### src/rtl/psk_pkg.sv
// Shared state encoding and width helper for the PSK symbol serializer.
package psk_pkg;

    typedef enum logic {
        ST_IDLE = 1'b0,
        ST_RUN  = 1'b1
    } state_t;

    // Bits needed to count 0..n-1, never less than one.
    function automatic int cnt_width(input int n);
        return (n > 1) ? $clog2(n) : 1;
    endfunction

endpackage

### src/rtl/psk_bit_timer.sv
// Clock-within-bit and bit-within-symbol counters with framing flags.
module psk_bit_timer
    import psk_pkg::*;
#(
    parameter int CLKS_PER_BIT    = 4,
    parameter int BITS_PER_SYMBOL = 4
) (
    input  logic clk,
    input  logic rst,
    input  logic i_en,
    output logic o_bit_end,
    output logic o_symbol_end,
    output logic o_bit_zero,
    output logic o_first_half
);

    localparam int CLK_W = cnt_width(CLKS_PER_BIT);
    localparam int BIT_W = cnt_width(BITS_PER_SYMBOL);
    localparam logic [CLK_W-1:0] CLK_LAST = CLK_W'(CLKS_PER_BIT - 1);
    localparam logic [CLK_W-1:0] CLK_HALF = CLK_W'(CLKS_PER_BIT / 2);
    localparam logic [BIT_W-1:0] BIT_LAST = BIT_W'(BITS_PER_SYMBOL - 1);

    logic [CLK_W-1:0] r_clk_cnt;
    logic [BIT_W-1:0] r_bit_cnt;

    assign o_bit_end    = (r_clk_cnt == CLK_LAST);
    assign o_symbol_end = o_bit_end && (r_bit_cnt == BIT_LAST);
    assign o_bit_zero   = (r_bit_cnt == '0);
    assign o_first_half = (r_clk_cnt < CLK_HALF);

    always_ff @(posedge clk) begin
        if (rst) begin
            r_clk_cnt <= '0;
            r_bit_cnt <= '0;
        end else if (i_en) begin
            if (o_bit_end) begin
                r_clk_cnt <= '0;
                r_bit_cnt <= o_symbol_end ? '0 : r_bit_cnt + 1'b1;
            end else begin
                r_clk_cnt <= r_clk_cnt + 1'b1;
            end
        end
    end

endmodule

### src/rtl/psk_symbol_serializer.sv
// PSK symbol serializer: pops samples from a show-ahead FIFO and shifts them onto pwm
// with repetition, gap-free prefetch, bclk/nsync framing and underrun reporting.
module psk_symbol_serializer
    import psk_pkg::*;
#(
    parameter int SAMPLE_W        = 8,
    parameter int BITS_PER_SYMBOL = 4,
    parameter int CLKS_PER_BIT    = 4,
    parameter int REPEAT_W        = 8,
    parameter bit MSB_FIRST       = 1'b0,
    parameter bit IDLE_LEVEL      = 1'b0
) (
    input  logic                clk,
    input  logic                rst,
    input  logic                enable,
    input  logic [REPEAT_W-1:0] repeat_cnt,
    input  logic [SAMPLE_W-1:0] sample,
    input  logic                empty,
    output logic                read,
    output logic                pwm,
    output logic                bclk,
    output logic                nsync,
    output logic                symb_strobe,
    output logic                underrun,
    output logic                busy
);

    state_t              r_state, w_state_d;
    logic [SAMPLE_W-1:0] r_shift, w_shift_d;
    logic [SAMPLE_W-1:0] r_active, w_active_d;
    logic [SAMPLE_W-1:0] r_next, w_next_d;
    logic                r_next_valid, w_next_valid_d;
    logic [REPEAT_W-1:0] r_rep_cnt, w_rep_cnt_d;
    logic [REPEAT_W-1:0] r_rep_last, w_rep_last_d;
    logic                r_read, w_read_d;
    logic                r_strobe, w_strobe_d;
    logic                r_underrun, w_underrun_d;

    logic                w_run;
    logic                w_bit_end;
    logic                w_symbol_end;
    logic                w_bit_zero;
    logic                w_first_half;
    logic                w_can_read;
    logic                w_last_rep;
    logic                w_boundary;
    logic [REPEAT_W-1:0] w_rep_last_in;
    logic [SAMPLE_W-1:0] w_shifted;
    logic                w_serial_bit;

    assign w_run = (r_state == ST_RUN);

    psk_bit_timer #(
        .CLKS_PER_BIT   (CLKS_PER_BIT),
        .BITS_PER_SYMBOL(BITS_PER_SYMBOL)
    ) u_bit_timer (
        .clk         (clk),
        .rst         (rst),
        .i_en        (enable && w_run),
        .o_bit_end   (w_bit_end),
        .o_symbol_end(w_symbol_end),
        .o_bit_zero  (w_bit_zero),
        .o_first_half(w_first_half)
    );

    // A repeat count of 0 plays once, so the terminal index saturates at 0.
    assign w_rep_last_in = (repeat_cnt == '0) ? '0 : repeat_cnt - 1'b1;
    assign w_can_read    = !empty && !r_read;
    assign w_last_rep    = (r_rep_cnt == r_rep_last);
    assign w_boundary    = w_run && w_symbol_end && w_last_rep;
    assign w_shifted     = MSB_FIRST ? (r_shift << 1) : (r_shift >> 1);
    assign w_serial_bit  = MSB_FIRST ? r_shift[SAMPLE_W-1] : r_shift[0];

    always_comb begin
        w_state_d      = r_state;
        w_shift_d      = r_shift;
        w_active_d     = r_active;
        w_next_d       = r_next;
        w_next_valid_d = r_next_valid;
        w_rep_cnt_d    = r_rep_cnt;
        w_rep_last_d   = r_rep_last;
        w_read_d       = 1'b0;
        w_strobe_d     = 1'b0;
        w_underrun_d   = 1'b0;

        case (r_state)
            ST_IDLE: begin
                if (w_can_read) begin
                    w_state_d    = ST_RUN;
                    w_shift_d    = sample;
                    w_active_d   = sample;
                    w_rep_cnt_d  = '0;
                    w_rep_last_d = w_rep_last_in;
                    w_read_d     = 1'b1;
                    w_strobe_d   = 1'b1;
                end
            end
            ST_RUN: begin
                if (w_bit_end && !w_symbol_end) begin
                    w_shift_d = w_shifted;
                end else if (w_symbol_end && !w_last_rep) begin
                    w_rep_cnt_d = r_rep_cnt + 1'b1;
                    w_shift_d   = r_active;
                end else if (w_boundary) begin
                    w_rep_cnt_d  = '0;
                    w_rep_last_d = w_rep_last_in;
                    if (r_next_valid) begin
                        w_shift_d      = r_next;
                        w_active_d     = r_next;
                        w_next_valid_d = 1'b0;
                        w_strobe_d     = 1'b1;
                    end else if (w_can_read) begin
                        w_shift_d  = sample;
                        w_active_d = sample;
                        w_read_d   = 1'b1;
                        w_strobe_d = 1'b1;
                    end else begin
                        w_underrun_d = 1'b1;
                        w_state_d    = ST_IDLE;
                    end
                end

                if (!w_boundary && !r_next_valid && w_can_read) begin
                    w_next_d       = sample;
                    w_next_valid_d = 1'b1;
                    w_read_d       = 1'b1;
                end
            end
            default: w_state_d = ST_IDLE;
        endcase
    end

    always_ff @(posedge clk) begin
        if (rst) begin
            r_state      <= ST_IDLE;
            r_shift      <= '0;
            r_active     <= '0;
            r_next       <= '0;
            r_next_valid <= 1'b0;
            r_rep_cnt    <= '0;
            r_rep_last   <= '0;
            r_read       <= 1'b0;
            r_strobe     <= 1'b0;
            r_underrun   <= 1'b0;
        end else if (enable) begin
            r_state      <= w_state_d;
            r_shift      <= w_shift_d;
            r_active     <= w_active_d;
            r_next       <= w_next_d;
            r_next_valid <= w_next_valid_d;
            r_rep_cnt    <= w_rep_cnt_d;
            r_rep_last   <= w_rep_last_d;
            r_read       <= w_read_d;
            r_strobe     <= w_strobe_d;
            r_underrun   <= w_underrun_d;
        end
    end

    // NOTE: pulse registers freeze with everything else and are masked at the port,
    // so a pulse pending across a freeze is presented exactly once after resuming.
    assign read        = r_read && enable;
    assign symb_strobe = r_strobe && enable;
    assign underrun    = r_underrun && enable;

    assign busy  = w_run;
    assign pwm   = w_run ? w_serial_bit : IDLE_LEVEL;
    assign bclk  = w_run && w_first_half;
    assign nsync = !(w_run && w_bit_zero);

endmodule

### config.mk
export PLATFORM = asap7
export DESIGN_NAME = psk_symbol_serializer
export DESIGN_NICKNAME = d
export VERILOG_FILES = /design/src/rtl/psk_pkg.sv /design/src/rtl/psk_bit_timer.sv /design/src/rtl/psk_symbol_serializer.sv
export SDC_FILE = /design/constraint.sdc
export NUM_CORES = 1
export LEC_CHECK = 0
export BUFFER_PORTS_ARGS = -buffer_cell BUFx2_ASAP7_75t_R
export CORE_ASPECT_RATIO = 0.5
export CORE_MARGIN = 1
export CORE_UTILIZATION = 40
export CORNER = BC
export CTS_CLUSTER_DIAMETER = 10
export DETAILED_ROUTE_END_ITERATION = 8
export REMOVE_ABC_BUFFERS = 1
export SYNTH_ARGS = -nofsm -noshare
export SYNTH_HDL_FRONTEND = slang
export SYNTH_SLANG_ARGS = --single-unit
### constraint.sdc
# times in ps, capacitances in fF
create_clock -name clk -period 530 [get_ports clk]
set_clock_uncertainty 15 [all_clocks]
set_input_delay 79.5 -clock clk [delete_from_list [all_inputs] [get_ports clk]]
set_output_delay 79.5 -clock clk [all_outputs]
set_load 0.5 [all_outputs]
==> results of run 1 <==
placed cells by master (no fill, tap or decap), drive strengths merged, types with 9 or more instances in the layout:
master  synthesis  final
AND2           15     15
AND3           21     21
AO21           19     19
AOI21          11     11
AOI211         12     12
AOI221          9      9
BUF            27     34
DFFHQN         49     49
INV            35     35
NAND2          17     17
NOR2           11     11
OA21           13     13
OA211          26     26
OR3            26     26
OR4            14     14
XNOR2           9      9
XOR2           13     13
worst max-delay path: cells and delay by family (launching register included):
kind,cells,cell delay (ps)
buffers and inverters,2,63
flip-flops,1,78
AND/OR/NAND/NOR,1,28
cells by family (layout without fill, tap and decap cells):
group                  count (synthesis)  count (layout)
buffers and inverters                 62              69
XOR/XNOR                              22              22
AO/OA/AOI/OAI                        113             113
flip-flops                            49              49
AND/OR/NAND/NOR                      123             123
power breakdown:
part / internal, mW / switching, mW / leakage (nW)
registers: 0.148 / 0.00929 / 8.02
clock network: 0.0506 / 0.0465 / 0.881
logic: 0.0369 / 0.0374 / 21.0
layout make-up:
class                           instances  area, um2  share of cell area, %
Multi-Input combinational cell        258      30.17                  59.61
Sequential cell                        49      14.29                  28.23
Timing Repair Buffer                   26      1.895                  3.745
Tap cell                               56      1.633                  3.227
Inverter                               35      1.575                  3.111
Clock buffer                            8      1.050                  2.074
worst paths after layout:
path	startpoint	end	slack [ps]	cells past startpoint
hold / removal	r_active[0]	r_active[0]	28	1
hold reg to reg	r_active[0]	r_active[0]	28	1
setup / recovery	r_read	read	221	3
setup reg to reg	busy	r_rep_cnt[7]	244	5
state kept, by name, summed over array words and instances (netlist names):
signal	flops
r_rep_last	8
busy	1
u_bit_timer.r_clk_cnt	2
u_bit_timer.r_bit_cnt	2
r_read	1
r_next_valid	1
r_strobe	1
r_next	8
r_rep_cnt	8
r_underrun	1
r_active	8
r_shift	8
stage by stage:
step / utilization, % / total power, mW / instances / area, um2
2_1_floorplan: - / 0.2199 / 342 / 46.03
3_3_place_gp: 42.30 / 0.2360 / 424 / 49.56
3_5_place_dp: 42.30 / 0.2370 / 424 / 49.56
4_1_cts: 43.19 / 0.3295 / 432 / 50.61
5_1_grt: 43.19 / 0.3368 / 432 / 50.61
6_report: 43.19 / 0.3289 / 432 / 50.61
per-layer routing:
metal	up-vias	share of wire (%)	global-route usage, %
M1	1345	-	-
M7	-	0	0
M4	24	8.5	1.611
M6	0	0	0
M2	1926	41	17.33
M3	212	48	13.69
M5	0	2.4	1.751
==> impl_metrics.yaml, run 1 <==
finish:
  diodes: 0
  layout-drive-gt1-share_pct: 35.64
  n_fill_cell: 578
  area.growth.synth_to_final_pct: 4.360
  num-nets-final: 395
timing:
  fmax_ghz: 3.235
  tns_ps: 0
  hold_violations: 0
  min_period_ps: 309.2
  drv_slew: 0
  fin_crit_sh_pct: 58.33
  relSlewSlack_pct: 54.01
  setup_viol: 0
  rsz0062_at_grt: "no"
  worst_pin_slew_ps: 147.2
  setup_ws_ps: 220.8
  hold-worst-slack_ps: 27.81
clock_tree:
  h-tree-depth: 2
  cts_made_buffers: 5
  clk_latency_ps: 44
  path_clk_slew_ps: 21
  cts_tree: "done"
  cts_hold_buf: 0
  cts-root-buf: "BUFx4"
  cts_setup_buffers: 0
  cts-resized-gates: 0
  ctsLongestPathBuffers: 2
  cts_num_sinks: 49
pwr:
  p_leak_nw: 29.95
  ir_drop_v: 0.001774
  powerDensity_nw_per_um2: 6498
route:
  final_antenna_net_count: 0
  wl_m2_um: 408
  wire_per_inst_um: 2.301
  routed_wl_um: 994
  drc: 0
  first_pass_iters: 4
  m3_length_um: 476
  avgViaCountPerCell: 8.118
  vias: 3507
  drtIter0Drc: 113
  wl_m4_um: 84
grt:
  groute.usage.overall_pct: 7.080
  first_global_vias: 3139
  grt_first_pass_wirelength_um: 1558
  grt_max_degree: 26
  overflow: 0
synthesis:
  synth_area_leaders: "DFFHQNx1, OA211x2, OR3x1"
  synth_area_um2: 48.49
  ys_seq_area_share_pct: 29.46
  synth_ff_type: "DFFHQNx1"
  synth.yosys.warnings: 1
  synthXorXnorAreaFrac_pct: 7.366
  ys_top_cells_by_count: "DFFHQNx1, INVx1, OA211x2, OR3x1, AND3x1"
  yosys.area.top_type_share_pct: 29.46
  syn_inst: 369
  synthSimpleGateAreaFrac_pct: 23.45
  yosysMostFrequentCell: "DFFHQNx1"
  synth-compound-area-share_pct: 31.39
  synth.distinct_cells: 40
  synth_comb_area_leader: "compound AO/OA/AOI/OAI gates"
  avgSynthCellArea_um2: 0.1314
  async_flop_share_pct: 0
  synthAdderAreaFrac_pct: 0
  synth_seq_cells: 49
  yosys.area.top_type: "DFFHQNx1"
die:
  dieArea_um2: 172.0
  io_pins: 27
  core_um2: 117.2
  die_x_um: 17.57
  start_util_pct: 41.39
  std_cell_rows: 28
  die-height_um: 9.786
setup_path:
  end_kind: "output port"
  cp_slowest_stage_delay_ps: 78
  crit_type: "reg2out"
  cp_max_fo: 14
  crit_slowest_cell: "DFFHQNx1"
  crit_path_start_kind: "flip-flop"
  cp.arrival_ps: 215
  crit_chain: "INVx1, AND2x2, BUFx2"
  critical_path_required_ps: 436
flow_run:
  cap_violations: 0
outcome:
  status: "completed"
hold_path:
  hold_class: "reg2reg"
placed_design:
  place_ws_ps: 209.0
  dp_hpwl_um: 724.5
  port_buffers: 26
  gp_congestion: 0.5652
No activity file was read; power rests on OpenSTA's default activity.
==> run 2, diff against run 1 <==
==> constraint.sdc (replaced) <==
# times in ps, capacitances in fF
create_clock -name clk -period 290 [get_ports clk]
set_clock_uncertainty 15 [all_clocks]
set_input_delay 43.5 -clock clk [delete_from_list [all_inputs] [get_ports clk]]
set_output_delay 43.5 -clock clk [all_outputs]
set_load 0.5 [all_outputs]
==> impl_metrics.yaml, run 2 (synthesis gave the netlist of run 1 again) <==
die:
  die-height_um: 9.786
  core_um2: 117.2
  start_util_pct: 41.39
  die_x_um: 17.57
  dieArea_um2: 172.0
  io_pins: 27
  std_cell_rows: 28
placed_design:
  port_buffers: 26
  place_area_um2: 50.26
  gp_congestion: 0.5767
  placed_cells: 432
  dp_hpwl_um: 747.4
  place_ws_ps: 41.64
route:
  final_antenna_net_count: 0
  drc: 0
  avgViaCountPerCell: 8.089
  wl_m2_um: 410
  m3_length_um: 477
  first_pass_iters: 4
  topRoutingLayerUsed: "M5"
  routed_wl_um: 1002
  wire_per_inst_um: 2.277
  vias: 3559
  drtIter0Drc: 93
  wl_m4_um: 87
setup_path:
  cp_slowest_stage_delay_ps: 57
  r2r-end: "r_active[4]"
  reg2reg_depth: 5
  crit_chain: "XOR2x2, OR4x1, OA33x2, OR3x1, AOI221x1"
  crit_path_start_kind: "flip-flop"
  cp.arrival_ps: 263
  r2r_slack_ps: 45
  critical_path_required_ps: 308
  worstReg2RegStart: "r_rep_cnt[0]"
  crit_type: "reg2reg"
  crit_buf_inv: 0
  crit_slowest_cell: "DFFHQNx1"
  cp_max_fo: 9
  cpLargestDelayFamily: "simple AND/OR/NAND/NOR gates"
  end_kind: "flip-flop"
finish:
  area.growth.synth_to_final_pct: 5.653
  num-nets-final: 403
  final_area_um2: 51.23
  utilization_pct: 43.73
  layout-drive-gt1-share_pct: 36.98
  final_cells: 440
  final_cell_mix: "DFFHQNx1, INVx1, OR3x1, OA211x2, BUFx2"
  mostFrequentLayoutCell: "DFFHQNx1"
  diodes: 0
  n_fill_cell: 573
pwr:
  p_leak_nw: 30.50
  ir_drop_v: 0.002573
  powerDensity_nw_per_um2: 11560
  power_mw: 0.5925
grt:
  overflow: 0
  first_global_vias: 3187
  grt_max_degree: 26
  groute.usage.overall_pct: 7.117
  grt_first_pass_wirelength_um: 1570
hold_path:
  min-delay-start: "sample[7]"
  hold_end: "r_active[7]"
  hold_class: "in2reg"
  hold_depth: 3
timing:
  fin_crit_sh_pct: 84.45
  hold_violations: 0
  drv_slew: 0
  setup_ws_ps: 45.11
  worst_pin_slew_ps: 125.8
  min_period_ps: 244.9
  hold-worst-slack_ps: 8.926
  fmax_ghz: 4.083
  tns_ps: 0
  rsz0062_at_grt: "no"
  relSlewSlack_pct: 60.69
  setup_viol: 0
clock_tree:
  cts-root-buf: "BUFx4"
  cts_setup_buffers: 0
  h-tree-depth: 2
  cts_num_sinks: 49
  ctsLongestPathBuffers: 2
  cts_tree: "done"
  clk_latency_ps: 44
  cts_hold_buf: 0
  cts-resized-gates: 0
  path_clk_slew_ps: 22
  cts_made_buffers: 5
flow_run:
  cap_violations: 0
outcome:
  status: "completed"
[run 2: cell types whose count changed in the layout (fill, tap and decap cells not counted), sizes merged]
cell,before,now
BUF,34,42
[run 2: worst max-delay path by stage]
stage | from | end | slack [ps] | cells past startpoint
final | r_rep_cnt[0] | r_active[4] | 45 | 5
after global routing | r_rep_cnt[0] | r_active[4] | 40 | 5
after CTS | r_rep_cnt[0] | r_active[3] | 47 | 5
after detailed placement | empty | r_next[5] | 42 | 6
after global placement | empty | r_next[6] | 42 | 6
after floorplan | busy | r_rep_cnt[7] | 27 | 5
[run 2: layout make-up]
type                            count  area (um2)  share of cell area [%]
Clock buffer                        8      0.9769                   1.907
Inverter                           35       1.575                   3.073
Multi-Input combinational cell    258       30.17                   58.88
Sequential cell                    49       14.29                   27.89
Tap cell                           56       1.633                   3.187
Timing Repair Buffer               34       2.595                   5.065
[run 2: report_power, final]
part | switching (mW) | internal, mW | leakage (nW) | total [mW]
clock | 0.0861 | 0.0814 | 0.783 | 0.167
combinational | 0.0729 | 0.0687 | 21.7 | 0.142
sequential | 0.0128 | 0.271 | 8.02 | 0.283
[run 2: worst reg2reg max path, stage delays in order, from the launching register on]
cell and delay, ps:
DFFHQNx1 57, XOR2x2 30, OR4x1 35, OA33x2 34
OR3x1 45, AOI221x1 19
[run 2: metal layers]
layer  track usage [%]  vias up
M3               13.89      189
M5               1.847        0
M1                   -     1361
M4               1.956       28
M6                   0        0
M2               16.89     1981
M7                   0        -
==> run 3, diff against run 2 <==
--- a/config.mk
+++ b/config.mk
@@ -5,6 +5,7 @@
 export SDC_FILE = /design/constraint.sdc
 export NUM_CORES = 1
 export LEC_CHECK = 0
+export ABC_AREA = 1
 export BUFFER_PORTS_ARGS = -buffer_cell BUFx2_ASAP7_75t_R
 export CORE_ASPECT_RATIO = 0.5
 export CORE_MARGIN = 1
==> constraint.sdc (replaced) <==
# times in ps, capacitances in fF
create_clock -name clk -period 230 [get_ports clk]
set_clock_uncertainty 15 [all_clocks]
set_input_delay 34.5 -clock clk [delete_from_list [all_inputs] [get_ports clk]]
set_output_delay 34.5 -clock clk [all_outputs]
set_load 0.5 [all_outputs]
==> impl_metrics.yaml, run 3 <==
finish:
  utilization_pct: 46.22
  final_cell_mix: "NOR2x1, AOI21x1, INVx1"
  diodes: 0
  area.growth.synth_to_final_pct: 12.82
  layout-drive-gt1-share_pct: 25.17
  num-nets-final: 464
  mostFrequentLayoutCell: "NOR2x1"
  final_cells: 501
  n_fill_cell: 639
  final_area_um2: 53.77
setup_path:
  cp_slowest_stage_delay_ps: 43
  critical_path_required_ps: 246
  cp-startpoint: "r_rep_cnt[2]"
  crit_slowest_cell: "DFFHQNx1"
  cp.arrival_ps: 231
  endpoint: "r_active[2]"
  cpLargestDelayFamily: "compound AO/OA/AOI/OAI gates"
  reg2reg_depth: 8
  r2r_slack_ps: 15
  cp_max_fo: 13
  crit_type: "reg2reg"
  path_common_cell: "AOI21x1"
  r2r-end: "r_active[2]"
  crit_buf_inv: 1
  worstReg2RegStart: "r_rep_cnt[2]"
  crit_chain: "XNOR2x2, NAND2x1, NOR2x1, NAND2x2, AOI21x1, BUFx6f, AO21x1, AOI21x1"
  crit_path_start_kind: "flip-flop"
  end_kind: "flip-flop"
  cp_num_cells: 8
pwr:
  p_comb_share_pct: 24.0
  p_leak_nw: 32.26
  p_int_mw: 0.4779
  p_seq_share_pct: 50.2
  switching_share_pct: 31.03
  powerDensity_nw_per_um2: 12890
  clkPwrFrac_pct: 25.8
  net-switching-power_mw: 0.2151
  ir_drop_v: 0.003542
  power_mw: 0.6930
outcome:
  status: "completed"
route:
  drc: 0
  first_pass_iters: 4
  vias: 3223
  final_antenna_net_count: 0
  m3_length_um: 368
  wl_m2_um: 384
  wire_per_inst_um: 1.615
  avgViaCountPerCell: 6.433
  drtIter0Drc: 50
  routed_wl_um: 809
  wl_m4_um: 36
synthesis:
  synth_seq_cells: 49
  synth.distinct_cells: 29
  yosys.area.top_type_share_pct: 29.98
  synth_ff_type: "DFFHQNx1"
  syn_inst: 393
  synth_area_leaders: "DFFHQNx1, AOI21x1, NOR2x1"
  async_flop_share_pct: 0
  synth.yosys.warnings: 1
  avgSynthCellArea_um2: 0.1213
  ys_top_cells_by_count: "NOR2x1, AOI21x1, INVx1"
  synth_area_um2: 47.66
  ys_seq_area_share_pct: 29.98
  yosysMostFrequentCell: "NOR2x1"
  yosys.area.top_type: "DFFHQNx1"
clock_tree:
  clk_latency_ps: 44
  cts_setup_buffers: 0
  cts_made_buffers: 5
  cts_num_sinks: 49
  cts-root-buf: "BUFx4"
  h-tree-depth: 2
  cts_tree: "done"
  path_clk_slew_ps: 21
  ctsLongestPathBuffers: 2
die:
  core_um2: 116.3
  std_cell_rows: 28
  die-height_um: 9.719
  start_util_pct: 40.97
  dieArea_um2: 169.5
  io_pins: 27
  die_x_um: 17.44
grt:
  groute.usage.overall_pct: 6.112
  first_global_vias: 3015
  grt_max_degree: 32
  globalRoutem3Util_pct: 11.26
  overflow: 0
  grt_first_pass_wirelength_um: 1367
  grt_use_m4_pct: 1.598
  m2_usage_pct: 15.36
  grt.busiest_layer: "M2"
placed_design:
  placed_cells: 483
  dp_hpwl_um: 591.9
  port_buffers: 26
  place_ws_ps: 8.737
  gp_congestion: 0.5384
  place_area_um2: 52.21
timing:
  tns_ps: 0
  fin_crit_sh_pct: 93.56
  setup_viol: 0
  min_period_ps: 215.2
  drv_slew: 0
  hold_violations: 0
  worst_pin_slew_ps: 107.0
  hold-worst-slack_ps: 0.7183
  relSlewSlack_pct: 66.58
  setup_ws_ps: 14.81
  fmax_ghz: 4.647
  rsz0062_at_grt: "no"
hold_path:
  hold_class: "in2reg"
flow_run:
  cap_violations: 0
run 3: worst min-delay path by stage:
| stage | slack (ps) | endpoint | startpoint | depth (start not counted) |
|---|---|---|---|---|
| floorplan | 14 | r_active[0] | rst | 1 |
| global placement | 30 | r_shift[5] | r_shift[5] | 2 |
| detailed placement | 30 | r_shift[5] | r_shift[5] | 2 |
| CTS | 0.1 | r_next[6] | sample[6] | 4 |
| global route | 0.3 | r_next[6] | sample[6] | 4 |
| finish | 0.7 | r_next[4] | sample[4] | 4 |
run 3: what timing repair did:
item,CTS,global route
endpoints found under the setup margin,0,8
hold buffers,10,0
endpoints found under the hold margin,10,0
gates resized for setup,0,1
run 3: per-layer routing:
metal  vias up  share of wire (%)
M1        1381                  -
M2        1732                 47
M3          87                 45
M4          23                4.4
M5           0                2.5
M6           0                  0
M7           -                  0
run 3: logic make-up (layout without fill, tap and decap cells):
family          Yosys count  after routing  share of synthesized area [%]
compound gates          128            128                          29.70
xor+xnor                 18             18                          6.057
flops                    49             49                          29.98
buf+inv                  72            124                          8.259
simple gates            126            126                          26.00
run 3: worst register-to-register path, stage by stage, from the launching register on:
cell	delay (ps)
DFFHQNx1	43
XNOR2x2	28
NAND2x1	10
NOR2x1	13
NAND2x2	18
AOI21x1	18
BUFx6f	22
AO21x1	28
AOI21x1	9
run 3: power groups by stage:
| stage | clock, mW | combinational, mW | sequential [mW] |
|---|---|---|---|
| after floorplan | 0 | 0.120 | 0.364 |
| after global placement | 0 | 0.162 | 0.361 |
| after detailed placement | 0 | 0.162 | 0.361 |
| after CTS | 0.182 | 0.166 | 0.348 |
| after global routing | 0.190 | 0.175 | 0.349 |
| final | 0.179 | 0.166 | 0.348 |
run 3: area by class of cell:
cell class	count	area [um2]	area share [%]
Clock inverter	1	0.07290	0.1356
Tap cell	56	1.633	3.037
Multi-Input combinational cell	272	29.50	54.85
Sequential cell	49	14.29	26.57
Inverter	54	2.449	4.555
Timing Repair Buffer	62	5.132	9.544
Clock buffer	7	0.6998	1.302
